## src/rtl/uart_tx_queue_if.sv

```systemverilog
// Producer/controller side signal bundle for the UART transmit byte queue.
// The queue is the slave; the producer plus transmit controller form the master side.
interface uart_tx_queue_if #(
  parameter int AW = 4
);
  logic          wrEn;
  logic [7:0]    wrData;
  logic          ovfClr;
  logic          txReady;
  logic          txSend;
  logic [7:0]    txData;
  logic          full;
  logic          empty;
  logic [AW:0]   count;
  logic          overflow;

  modport master (
    output wrEn, wrData, ovfClr, txReady,
    input  txSend, txData, full, empty, count, overflow
  );

  modport slave (
    input  wrEn, wrData, ovfClr, txReady,
    output txSend, txData, full, empty, count, overflow
  );
endinterface

```

## src/rtl/uart_tx_queue.sv

```systemverilog
// Byte FIFO in front of the UART transmit controller: accepts bursty pushes and
// feeds the controller one byte per send/ready handshake.
module uart_tx_queue #(
  parameter int DEPTH = 16,
  parameter int AW    = 4
) (
  input  logic           clk,
  input  logic           rst,
  uart_tx_queue_if.slave bus
);

  typedef enum logic [1:0] {IDLE, SEND, WAIT_BUSY, WAIT_DONE} state_t;

  localparam logic [AW:0] FULL_COUNT = (AW+1)'(DEPTH);

  logic [7:0]    mem [DEPTH];
  logic [AW-1:0] wrPtr;
  logic [AW-1:0] rdPtr;
  logic [AW:0]   count;
  logic [7:0]    txData;
  logic          txSend;
  logic          overflow;
  state_t        state;
  state_t        nextState;
  logic          popEn;
  logic          pushEn;
  logic          dropPush;

  // Pop handshake: one pop per controller character, waiting for busy then idle
  always_comb begin
    nextState = state;
    popEn     = 1'b0;
    case (state)
      IDLE: begin
        if (count != '0 && bus.txReady) begin
          popEn     = 1'b1;
          nextState = SEND;
        end
      end
      SEND:      nextState = WAIT_BUSY;
      WAIT_BUSY: if (!bus.txReady) nextState = WAIT_DONE;
      WAIT_DONE: if (bus.txReady) nextState = IDLE;
      default:   nextState = IDLE;
    endcase
  end

  // A full queue still accepts a push when a pop frees a slot in the same cycle
  assign pushEn   = bus.wrEn && (count != FULL_COUNT || popEn);
  assign dropPush = bus.wrEn && !pushEn;

  // txSend is registered from the next state so it has no input-to-output path
  always_ff @(posedge clk or posedge rst) begin
    if (rst) begin
      state  <= IDLE;
      txSend <= 1'b0;
    end else begin
      state  <= nextState;
      txSend <= (nextState == SEND);
    end
  end

  always_ff @(posedge clk) begin
    if (pushEn) mem[wrPtr] <= bus.wrData;
  end

  always_ff @(posedge clk or posedge rst) begin
    if (rst) begin
      wrPtr    <= '0;
      rdPtr    <= '0;
      count    <= '0;
      txData   <= 8'h00;
      overflow <= 1'b0;
    end else begin
      if (pushEn) wrPtr <= wrPtr + 1'b1;
      if (popEn) begin
        rdPtr  <= rdPtr + 1'b1;
        txData <= mem[rdPtr];
      end
      case ({pushEn, popEn})
        2'b10:   count <= count + 1'b1;
        2'b01:   count <= count - 1'b1;
        default: count <= count;
      endcase
      // A dropped push outranks a clear arriving in the same cycle
      if (dropPush)        overflow <= 1'b1;
      else if (bus.ovfClr) overflow <= 1'b0;
    end
  end

  assign bus.txSend   = txSend;
  assign bus.txData   = txData;
  assign bus.count    = count;
  assign bus.full     = (count == FULL_COUNT);
  assign bus.empty    = (count == '0);
  assign bus.overflow = overflow;

endmodule

```

## src/flat_wrapper.sv

```systemverilog
// flat-port wrapper written by rule: the top's interface ports become plain ports
module uart_tx_queue_flat 
#(
  parameter int DEPTH = 16,
  parameter int AW    = 4
)
  (clk, rst, bus_wrEn, bus_wrData, bus_ovfClr, bus_txReady, bus_txSend, bus_txData, bus_full, bus_empty, bus_count, bus_overflow);
  uart_tx_queue_if #(.AW(AW)) bus_i ();
  input  logic clk;
  input  logic rst;
  input wire logic [$bits(bus_i.wrEn)-1:0] bus_wrEn;
  input wire logic [$bits(bus_i.wrData)-1:0] bus_wrData;
  input wire logic [$bits(bus_i.ovfClr)-1:0] bus_ovfClr;
  input wire logic [$bits(bus_i.txReady)-1:0] bus_txReady;
  output wire logic [$bits(bus_i.txSend)-1:0] bus_txSend;
  output wire logic [$bits(bus_i.txData)-1:0] bus_txData;
  output wire logic [$bits(bus_i.full)-1:0] bus_full;
  output wire logic [$bits(bus_i.empty)-1:0] bus_empty;
  output wire logic [$bits(bus_i.count)-1:0] bus_count;
  output wire logic [$bits(bus_i.overflow)-1:0] bus_overflow;
  assign bus_i.wrEn = bus_wrEn;
  assign bus_i.wrData = bus_wrData;
  assign bus_i.ovfClr = bus_ovfClr;
  assign bus_i.txReady = bus_txReady;
  assign bus_txSend = bus_i.txSend;
  assign bus_txData = bus_i.txData;
  assign bus_full = bus_i.full;
  assign bus_empty = bus_i.empty;
  assign bus_count = bus_i.count;
  assign bus_overflow = bus_i.overflow;
  uart_tx_queue #(.DEPTH(DEPTH), .AW(AW)) u_core (.clk(clk), .rst(rst), .bus(bus_i));
endmodule
```

## config.mk

```make
export PLATFORM = asap7
export DESIGN_NAME = uart_tx_queue_flat
export DESIGN_NICKNAME = d
export VERILOG_FILES = /design/src/rtl/uart_tx_queue_if.sv /design/src/rtl/uart_tx_queue.sv /design/src/flat_wrapper.sv
export SDC_FILE = /design/constraint.sdc
export NUM_CORES = 1
export LEC_CHECK = 0
export ABC_AREA = 1
export BUFFER_PORTS_ARGS = -buffer_cell BUFx3_ASAP7_75t_R
export CAP_MARGIN = 20
export CORE_MARGIN = 1
export CORE_UTILIZATION = 55
export CORNER = TC
export CTS_CLUSTER_SIZE = 8
export DETAILED_ROUTE_END_ITERATION = 8
export GPL_TIMING_DRIVEN = 1
export PLACE_DENSITY = 0.79
export SYNTH_ARGS = -nofsm -noshare
export SYNTH_HDL_FRONTEND = slang
export SYNTH_SLANG_ARGS = --single-unit
```

## constraint.sdc

```tcl
# times in ps, capacitances in fF
create_clock -name clk -period 922 [get_ports clk]
set_input_delay 184.4 -clock clk [delete_from_list [all_inputs] [get_ports clk]]
set_output_delay 184.4 -clock clk [all_outputs]
set_load 1 [all_outputs]
```

After elaboration in Yosys (flattened, before gate mapping)
Memory sizes are Yosys's and may differ from the RTL's. A register that Yosys moved wholly into a read port is not among the register bits.
Cells that the tools add are included.
{"block": "totals", "ram_bits": 128, "elab_cells": 40, "out_inout_bits": 17, "inputBits": 13, "reg_bits": 17, "n_memories": 1}
{"block": "classes", "n_eq_ne": 8, "reduce_logical": 10, "n_mux": 11, "n_addsub": 4}
{"memory": "u_core.mem", "words": 16, "width": 8, "rd": 1, "rd_clocked_by_memory_dff": 1, "write_ports": 1, "line_no": "uart_tx_queue.sv:16", "rtl": "logic [7:0] mem [DEPTH];"}
{"cell": "$pmux W5 S2", "n": 1}
{"cell": "$add A4 B1 Y4 const B", "n": 2}
{"cell": "$pmux W2 S4", "n": 1}
{"cell": "$eq A2 B1 Y1 const B", "n": 3}
{"cell": "$eq A2 B2 Y1 const B", "n": 3}
{"cell": "$mux W1", "n": 6}
{"cell": "$mux W2", "n": 3}
{"cell": "$add A5 B1 Y5 const B", "n": 1}
{"cell": "$eq A5 B5 Y1 const B", "n": 1}
{"cell": "$logic_not A5 Y1", "n": 1}
{"cell": "$ne A5 B5 Y1 const B", "n": 1}
{"cell": "$reduce_bool A5 Y1", "n": 1}
{"cell": "$sub A5 B1 Y5 const B", "n": 1}
{"cell": "$reduce_bool A2 Y1", "n": 2}
{"cell": "$logic_and A1 B1 Y1", "n": 3}
{"cell": "$logic_not A2 Y1", "n": 1}
{"cell": "$logic_not A1 Y1", "n": 1}
{"cell": "$logic_or A1 B1 Y1", "n": 1}

Depth between registers and ports, before layout
Gate-level depths: netlist of run 1.
{"block": "depth", "depth_word": 9, "depth_mapped": 12, "ltp_nobuf": 11}

Least setup slack after synthesis of run 1
Ideal clock, no wire load.
{"block": "synth_path", "kind": "input to register", "from": "input bus_txReady", "to": "register u_core.count[3], in the netlist u_core.bus.count[3]", "setup_time_ps": 21.3, "stages": 11, "setup_slack_ps": 412.4, "t_arrival_ps": 488.4, "cell_sequence": "NAND3x1 > AOI21x1 > BUFx2 > AND2x2 > FAx1 > INVx1 > FAx1 > XOR2x2 > AND3x1 > NOR2x1 > NAND2x2"}
{"block": "synth_between", "elab_chain_cells": 7, "word_cells_on_any_way": 9}
{"item": "start, declared", "line_no": "flat_wrapper.sv:14", "rtl": "input wire logic [$bits(bus_i.txReady)-1:0] bus_txReady;"}
{"item": "$logic_and A1 B1 Y1 *", "line_no": "uart_tx_queue.sv:35", "rtl": "if (count != '0 && bus.txReady) begin"}
{"item": "$mux W1 *", "line_no": "uart_tx_queue.sv:35"}
{"item": "$mux W1 *", "line_no": "uart_tx_queue.sv:33", "rtl": "case (state)"}
{"item": "via u_core.popEn", "line_no": "uart_tx_queue.sv:25", "rtl": "logic popEn;"}
{"item": "$logic_or A1 B1 Y1", "line_no": "uart_tx_queue.sv:48", "rtl": "assign pushEn = bus.wrEn && (count != FULL_COUNT || popEn);"}
{"item": "$logic_and A1 B1 Y1", "line_no": "uart_tx_queue.sv:48"}
{"item": "$eq A2 B1 Y1 or $eq A2 B2 Y1 (tied branches)", "line_no": "uart_tx_queue.sv:79", "rtl": "case ({pushEn, popEn})"}
{"item": "$pmux W5 S2 or $reduce_bool A2 Y1 (tied branches)"}
{"item": "end signal, assigned", "line_no": "uart_tx_queue.sv:80", "rtl": "2'b10: count <= count + 1'b1;"}
{"item": "end signal, assigned", "line_no": "uart_tx_queue.sv:81", "rtl": "2'b01: count <= count - 1'b1;"}
{"item": "end signal, assigned", "line_no": "uart_tx_queue.sv:82", "rtl": "default: count <= count;"}
{"item": "end, declared", "line_no": "uart_tx_queue.sv:19", "rtl": "logic [AW:0] count;"}
Mark *: on every way through the listed nets, which the timed path passes. The rest lies on a longest branch.
A chain may end at the register's enable or synchronous reset.

Worst setup path after layout of run 1
{"block": "layout_path", "from": "register u_core.count[3], in the netlist u_core.bus.count[3]", "to": "output bus_empty"}
{"block": "layout_between", "elab_chain_cells": 1}
{"item": "$logic_not A5 Y1", "line_no": "uart_tx_queue.sv:94", "rtl": "assign bus.empty = (count == '0);"}
{"item": "end, declared", "line_no": "flat_wrapper.sv:18", "rtl": "output wire logic [$bits(bus_i.empty)-1:0] bus_empty;"}
No other way between the ends.

==> results.json, run 1 <==
{
  "rrSetupSlack_ps": 500,
  "syn2layout_area_growth_pct": 5.35,
  "report.final.slew_viol_count": 0,
  "diodes": 0,
  "post-cts-setup-buffers": 0,
  "cp-end-kind": "output port",
  "grt_pass1_wl_um": 3290,
  "setup_ws_ps": 473,
  "power_density_mw_per_mm2": 9020,
  "final_common_cell": "OAI21x1",
  "insertion_delay_ps": 85,
  "htree_num_levels": 4,
  "tritoncts": "built",
  "postCtsHoldBufs": 0,
  "hold_violations": 0,
  "hpwl_um": 1300,
  "std_cell_rows": 55,
  "required_ps": 738,
  "avgSynthCellArea_um2": 0.132,
  "place_congestion": 0.544,
  "max-cap-violations": 0,
  "skew_ps": 5.53,
  "numCtsBuffers": 17,
  "fin_crit_ps": 449,
  "rsz0062_at_grt": "false",
  "vias": 7242,
  "synthDistinctLibCells": 28,
  "globalRoutem3Util_pct": 17.7,
  "cp_max_fo": 3,
  "fmax_mhz": 2230,
  "utilization_pct": 58.4,
  "yosysSeqAreaShare_pct": 38.2,
  "core-area_um2": 221,
  "drc": 0,
  "io_buffers": 29,
  "die-area_um2": 287,
  "leakage_nw": 97.6,
  "drive_gt1_share_pct": 16.1,
  "synth_seq_cells": 153,
  "arrival_ps": 265,
  "p_total_mw": 1.17,
  "cts-root-buf": "BUFx4",
  "avgRoutedWirePerCell_um": 1.87,
  "grt_use_m2_pct": 22.4,
  "clkSinkCount": 153,
  "holdPathEnd": "u_core.state[0]",
  "regToRegStartpoint": "u_core.bus.count[0]",
  "status": "complete, no violations",
  "grt-busiest-layer": "M2",
  "grt_max_degree": 59,
  "cpMaxStageDelayCell": "DFFASRHQNx1",
  "worst_slew_pin_slew_ps": 231,
  "io_pins": 30,
  "start_util_pct": 55.4,
  "peakVddDrop_mv": 2.84,
  "fin_nets": 971,
  "grt-ovfl-total": 0,
  "path_clk_slew_ps": 16,
  "final_cell_mix": "OAI21x1, INVx1, NAND2x1, DFFHQNx1, NOR2x1",
  "ys_warn_count": 1,
  "m4_usage_pct": 2.08,
  "fin_crit_sh_pct": 48.7,
  "crit_path_cell_trace": "NAND2x2, NOR2x1, AND2x2, BUFx3",
  "track_usage_pct": 9.02,
  "clk_path_buf_depth": 2,
  "hp-class": "reg -> reg",
  "worstRegToRegCells": 12,
  "grt_pass1_vias": 6718,
  "finalSetupTns_ps": 0,
  "relSlewSlack_pct": 27.8,
  "ctsResizeCount": 0,
  "hold_depth": 1,
  "dieWidth_um": 16.9,
  "critPathLaunchType": "flop",
  "firstDrtPassIters": 4,
  "worstSetupPathType": "reg -> out",
  "drt_iter0_drc": 104,
  "dp_worst_setup_slack_ps": 371,
  "holdCritStartpoint": "u_core.state[1]",
  "crit_path_max_incr_delay_ps": 77,
  "syn_inst": 931,
  "die_h_um": 16.9,
  "viasPerCell": 6.71,
  "setup_viol": 0,
  "ant_nets": 0,
  "syn_area_um2": 123,
  "routed_wl_um": 2010,
  "r2r-end": "u_core.bus.count[3]"
}
-- worst max-delay path: cells and delay by family (launching register included) --
kind | cells | cell delay (ps)
simple gates | 3 | 85
flops | 1 | 77
buf+inv | 1 | 18
-- per-layer routing --
metal	up-vias	wire length [um]
M1	2905	-
M2	4042	846
M3	270	977
M4	25	162
M5	0	27
M6	0	0
M7	-	0
-- stage by stage --
stage	area [um2]	hold WS (ps)	instances
floorplan	124	61.4	955
global placement	123	65.2	1046
detailed placement	123	66.0	1046
CTS	129	65.4	1078
global route	129	66.8	1079
finish	129	64.2	1079
-- worst max path at each step --
stage,slack [ps],endpoint,startpoint,depth (start not counted)
floorplan,412,u_core.bus.count[3],bus_txReady,11
global placement,374,u_core.bus.count[3],bus_txReady,11
detailed placement,371,u_core.bus.count[3],bus_txReady,11
CTS,453,u_core.bus.count[3],bus_txReady,11
global route,462,bus_empty,u_core.bus.count[3],4
finish,473,bus_empty,u_core.bus.count[3],4
-- cell families (layout without fill, tap and decap cells) --
| kind of cell | after synthesis | after routing | synth area share, % |
|---|---|---|---|
| DFF | 153 | 153 | 38.2 |
| adders and majority gates | 2 | 2 | 0.333 |
| buffers and inverters | 220 | 234 | 11.6 |
| xor gates and xnor gates | 8 | 8 | 1.06 |
| AOI/OAI and AO/OA | 289 | 289 | 26.3 |
| and+or+nand+nor | 258 | 258 | 22.5 |
| other | 1 | 25 | 0.0357 |
-- state kept, by name, summed over array words and instances (netlist names) --
signal / flops
u_core.mem: 128
u_core.state: 2
u_core.bus.overflow: 1
u_core.bus.txSend: 1
u_core.rdPtr: 4
u_core.wrPtr: 4
u_core.bus.count: 5
u_core.bus.txData: 8
-- Yosys cell counts --
| cell type | number | area, um2 |
|---|---|---|
| OAI21x1 | 180 | 21.0 |
| INVx1 | 166 | 7.26 |
| NAND2x1 | 140 | 12.2 |
| DFFHQNx1 | 128 | 37.3 |
| NOR2x1 | 54 | 4.72 |
| AOI21x1 | 47 | 5.48 |
| AO21x1 | 36 | 3.15 |
| BUFx2 | 30 | 2.19 |
| NAND2x2 | 29 | 4.23 |
| DFFASRHQNx1 | 25 | 9.48 |
| OA21x2 | 25 | 2.55 |
| BUFx12f | 15 | 3.94 |
| NAND3x2 | 13 | 3.79 |
| AND2x2 | 12 | 1.05 |
| XOR2x2 | 7 | 1.12 |
| NAND3x1 | 4 | 0.642 |
| AND3x1 | 3 | 0.262 |
| BUFx3 | 3 | 0.262 |
| BUFx4f | 3 | 0.350 |
| FAx1 | 2 | 0.408 |
| NOR3x1 | 2 | 0.321 |
| AO32x1 | 1 | 0.117 |
| BUFx6f | 1 | 0.146 |
| INVx2 | 1 | 0.0583 |
| INVx3 | 1 | 0.0729 |
| NOR3x2 | 1 | 0.292 |
| TIEHIx1 | 1 | 0.0437 |
| XOR2x1 | 1 | 0.175 |
-- where the power goes --
part           internal [mW]  switching (mW)  total, mW
Clock                  0.126          0.0790      0.205
Combinational          0.206           0.353      0.559
Sequential             0.358          0.0432      0.401
-- final cells by class --
class | instances | area (um2)
sequential | 153 | 46.8
timing repair buffer | 34 | 3.21
tap | 110 | 3.21
fill | 1123 | 92.1
multi-input combinational | 557 | 61.6
inverter | 168 | 7.41
clock buffer | 26 | 5.47
tie | 25 | 1.09
clock inverter | 6 | 0.496
No activity file was read; power rests on OpenSTA's default activity.
==> run 2, diff against run 1 <==
clock period = 425 ps   (was 922 ps; I/O delays follow)
==> run 2 against run 1 <==
Critical endpoint is now u_core.bus.count[3]; global-route usage rose by 0.40 points; total power rose by 110%; die area did not move; clock skew rose by 0.46 ps; critical path type is now reg -> reg; largest power group unchanged; first-iteration DRC count fell by 23%; via count rose by 1.1%.
==> results.json, run 2 (synthesized netlist as in run 1, its figures left out) <==
{
  "core-area_um2": 221,
  "dieWidth_um": 16.9,
  "cp-end-kind": "flop",
  "fillCellCount": 1178,
  "rrSetupSlack_ps": 60,
  "hold_violations": 0,
  "max-cap-violations": 0,
  "regToRegStartpoint": "u_core.bus.count[0]",
  "numCtsBuffers": 17,
  "required_ps": 494,
  "firstDrtPassIters": 4,
  "fmax_mhz": 2740,
  "diodes": 0,
  "io_pins": 30,
  "critPathLaunchType": "flop",
  "ant_nets": 0,
  "post-cts-setup-buffers": 0,
  "worstRegToRegCells": 11,
  "r2r-end": "u_core.bus.count[3]",
  "std_cell_rows": 55,
  "top_regs": "u_core.mem: 128 flops, u_core.bus.txData: 8 flops, u_core.bus.count: 5 flops",
  "htree_num_levels": 4,
  "avgRoutedWirePerCell_um": 1.89,
  "vias": 7323,
  "worst_slew_pin_slew_ps": 233,
  "holdCritStartpoint": "bus_txReady",
  "postCtsHoldBufs": 0,
  "final_cell_mix": "OAI21x1, INVx1, NAND2x1, DFFHQNx1, NOR2x1",
  "worstSetupPathType": "reg -> reg",
  "clk_path_buf_depth": 2,
  "tritoncts": "built",
  "ctsResizeCount": 0,
  "skew_ps": 5.99,
  "rsz0062_at_grt": "false",
  "cp_max_fo": 3,
  "crit_buf_inv": 1,
  "final_common_cell": "OAI21x1",
  "hold_depth": 2,
  "report.final.slew_viol_count": 0,
  "die-area_um2": 287,
  "hpwl_um": 1410,
  "viasPerCell": 6.71,
  "grt_pass1_vias": 6755,
  "die_h_um": 16.9,
  "path_clk_slew_ps": 17,
  "status": "complete, no violations",
  "clkSinkCount": 153,
  "fin_nets": 984,
  "grt_max_degree": 29,
  "start_util_pct": 55.4,
  "crit_path_cell_trace": "NAND2x2, NOR2x1, AOI21x1, AND2x2, FAx1, INVx1, FAx1, XOR2x2, AND3x1, NOR2x1, NAND2x2",
  "drive_gt1_share_pct": 17.2,
  "insertion_delay_ps": 86,
  "drc": 0,
  "place_area_um2": 124,
  "design_area_um2": 129,
  "setup_viol": 0,
  "cpMaxStageDelayCell": "DFFASRHQNx1",
  "track_usage_pct": 9.43,
  "syn2layout_area_growth_pct": 5.38,
  "cts-root-buf": "BUFx4",
  "grt_pass1_wl_um": 3380,
  "arrival_ps": 434,
  "leakage_nw": 97.4,
  "largest_reg_flops": 128,
  "relSlewSlack_pct": 27.1,
  "peakVddDrop_mv": 6.90,
  "io_buffers": 29,
  "largest_register": "u_core.mem",
  "hp-class": "in -> reg",
  "place_congestion": 0.551,
  "fin_crit_sh_pct": 86.0,
  "grt-ovfl-total": 0,
  "fin_crit_ps": 365,
  "power_density_mw_per_mm2": 19200,
  "finalSetupTns_ps": 0,
  "routed_wl_um": 2070,
  "holdPathEnd": "u_core.state[0]",
  "crit_path_max_incr_delay_ps": 78,
  "critPathTopFamily": "simple AND/OR/NAND/NOR gates",
  "drt_iter0_drc": 80
}
## run 2: through the flow
step / worst slack [ps] / power, mW / util [%] / cells / hold WS [ps]
after floorplan: 7.12 / 2.00 / - / 955 / 61.4
after detailed placement: 57.3 / 2.11 / 56.1 / 1060 / 64.4
after global routing: 46.7 / 2.58 / 58.4 / 1092 / 7.02
final: 59.6 / 2.48 / 58.4 / 1092 / 11.3
after CTS: 59.3 / 2.49 / 58.4 / 1092 / 10.7
after global placement: 57.9 / 2.10 / 56.1 / 1060 / 63.1
## run 2: worst max-delay path by stage
stage / start / slack (ps) / depth (start not counted) / endpoint
after floorplan: u_core.bus.count[3] / 7 / 12 / u_core.bus.count[3]
after global placement: bus_txReady / 58 / 11 / u_core.bus.count[3]
after detailed placement: bus_txReady / 57 / 11 / u_core.bus.count[3]
after CTS: u_core.bus.count[0] / 59 / 11 / u_core.bus.count[3]
after global routing: u_core.bus.count[0] / 47 / 11 / u_core.bus.count[3]
final: u_core.bus.count[0] / 60 / 11 / u_core.bus.count[3]
## run 2: layout make-up
cell class | instances | area, um2 | share of cell area [%]
Clock buffer | 27 | 4.62 | 3.58
Clock inverter | 5 | 0.423 | 0.327
Inverter | 168 | 7.41 | 5.73
Multi-Input combinational cell | 557 | 61.6 | 47.6
Sequential cell | 153 | 46.8 | 36.2
Tap cell | 110 | 3.21 | 2.48
Tie cell | 25 | 1.09 | 0.846
Timing Repair Buffer | 47 | 4.17 | 3.23
## run 2: per-layer routing
layer / up-vias / wire (um) / global-route usage [%] / part of all wire (%)
M7: - / 0 / 0 / 0
M6: 0 / 0 / 0 / 0
M5: 0 / 28 / 2.05 / 1.4
M4: 28 / 214 / 2.61 / 10
M3: 345 / 1020 / 18.9 / 49
M2: 4017 / 803 / 22.5 / 39
M1: 2933 / - / - / -
## run 2: report_power, final
part / leakage [nW] / internal, mW / switching, mW
Sequential: 33.6 / 0.777 / 0.0892
Combinational: 56.6 / 0.452 / 0.776
Clock: 7.15 / 0.222 / 0.162
Total: 97.4 / 1.45 / 1.03
==> run 3, diff against run 2 <==
BUFFER_PORTS_ARGS = -buffer_cell BUFx4_ASAP7_75t_R   (was -buffer_cell BUFx3_ASAP7_75t_R)
==> run 3 against run 2 <==
Via count is 0.68% lower; die area unchanged; combinational power barely moved; first-iteration DRC count is 57% higher; sequential power hardly changed; final area rose by 0.19%; flip-flop and latch count stayed put; critical path depth stayed put; wire length shrank 0.68%; clock-buffer cell count fell by 1; maximum frequency fell by 1.7%; core utilization grew 0.11 points.
==> results.json, run 3 (synthesized netlist as in run 1, its figures left out) <==
{
  "status": "complete, no violations",
  "drt_iter0_drc": 126,
  "cp-end-kind": "flop",
  "final_cell_mix": "OAI21x1, INVx1, NAND2x1, DFFHQNx1, NOR2x1",
  "peakVddDrop_mv": 6.69,
  "rsz0062_at_grt": "false",
  "report.final.slew_viol_count": 0,
  "arrival_ps": 438,
  "relSlewSlack_pct": 25.7,
  "syn2layout_area_growth_pct": 5.59,
  "largest_reg_flops": 128,
  "worstSetupPathType": "reg -> reg",
  "critPathLaunchType": "flop",
  "drive_gt1_share_pct": 17.1,
  "skew_ps": 9.37,
  "ctsResizeCount": 0,
  "core-area_um2": 221,
  "hpwl_um": 1420,
  "clk_path_buf_depth": 2,
  "firstDrtPassIters": 3,
  "grt_pass1_vias": 6613,
  "holdCritStartpoint": "bus_txReady",
  "setup_viol": 0,
  "fmax_mhz": 2690,
  "rrSetupSlack_ps": 53,
  "diodes": 0,
  "drc": 0,
  "htree_num_levels": 4,
  "routed_wl_um": 2060,
  "power_density_mw_per_mm2": 19100,
  "cp_max_fo": 3,
  "top_regs": "u_core.mem: 128 flops, u_core.bus.txData: 8 flops, u_core.bus.count: 5 flops",
  "crit_path_max_incr_delay_ps": 77,
  "fin_crit_sh_pct": 87.4,
  "io_buffers": 29,
  "leakage_nw": 97.7,
  "cts-root-buf": "BUFx4",
  "crit_path_cell_trace": "NAND2x2, NOR2x1, AOI21x1, AND2x2, FAx1, INVx1, FAx1, XOR2x2, AND3x1, NOR2x1, NAND2x2",
  "insertion_delay_ps": 87,
  "die_h_um": 16.9,
  "p_total_mw": 2.47,
  "holdWs_ps": 20.9,
  "hp-class": "in -> reg",
  "design_area_um2": 130,
  "tritoncts": "built",
  "final_common_cell": "OAI21x1",
  "grt_max_degree": 30,
  "crit_start": "u_core.bus.count[0]",
  "hold_violations": 0,
  "std_cell_rows": 55,
  "avgRoutedWirePerCell_um": 1.88,
  "finalSetupTns_ps": 0,
  "cpMaxStageDelayCell": "DFFASRHQNx1",
  "worstRegToRegCells": 11,
  "post-cts-setup-buffers": 0,
  "utilization_pct": 58.5,
  "regToRegStartpoint": "u_core.bus.count[0]",
  "track_usage_pct": 9.22,
  "grt_pass1_wl_um": 3340,
  "place_area_um2": 125,
  "required_ps": 491,
  "viasPerCell": 6.67,
  "clkSinkCount": 153,
  "vias": 7273,
  "max-cap-violations": 0,
  "fin_crit_ps": 372,
  "fillCellCount": 1186,
  "io_pins": 30,
  "numCtsBuffers": 17,
  "postCtsHoldBufs": 0,
  "largest_register": "u_core.mem",
  "grt-ovfl-total": 0,
  "place_congestion": 0.549,
  "start_util_pct": 55.4,
  "die-area_um2": 287,
  "crit_end": "u_core.bus.count[3]",
  "dieWidth_um": 16.9,
  "ant_nets": 0,
  "path_clk_slew_ps": 16,
  "fin_nets": 984,
  "r2r-end": "u_core.bus.count[3]",
  "worst_slew_pin_slew_ps": 238
}
-- run 3: cell type report --
cell class              count  area, um2  area share (%)
well taps                 110       3.21            2.48
repair buffers             47       4.65            3.59
clock buffers              26       4.40            3.40
flip-flops and latches    153       46.8            36.1
clock inverters             5      0.408           0.315
inverters                 168       7.41            5.72
multi-input cells         557       61.6            47.5
tie cells                  25       1.09           0.844
-- run 3: worst min path at each step --
| stage | slack (ps) | to | depth (start not counted) |
|---|---|---|---|
| final | 21 | u_core.state[0] | 2 |
| after global routing | 16 | u_core.state[0] | 2 |
| after CTS | 19 | u_core.state[0] | 2 |
| after detailed placement | 65 | u_core.state[0] | 1 |
| after global placement | 63 | u_core.state[0] | 1 |
| after floorplan | 61 | u_core.state[0] | 1 |
-- run 3: power by group --
part           internal [mW]  total (mW)  leakage, nW  switching, mW
Sequential             0.777       0.866         33.6         0.0893
Combinational          0.457        1.23         57.3          0.773
Clock                  0.209       0.372         6.74          0.162
-- run 3: worst max-delay path: cells and delay by family (launching register included) --
kind            cells  cell delay [ps]
fa+ha+maj           2               45
simple gates        6              139
compound gates      1               18
buf+inv             1               25
xor+xnor            1               43
flops               1               77
-- run 3: metal layers --
metal / GRT usage [%] / wire (um)
M7: 0 / 0
M6: 0 / 0
M5: 1.74 / 24
M4: 2.31 / 201
M3: 18.4 / 1010
M2: 22.6 / 815
-- run 3: through the flow --
step	cells	worst slack [ps]
2_1_floorplan	955	7.12
3_3_place_gp	1060	50.6
3_5_place_dp	1060	44.9
4_1_cts	1091	51.4
5_1_grt	1091	38.4
6_report	1091	53.4
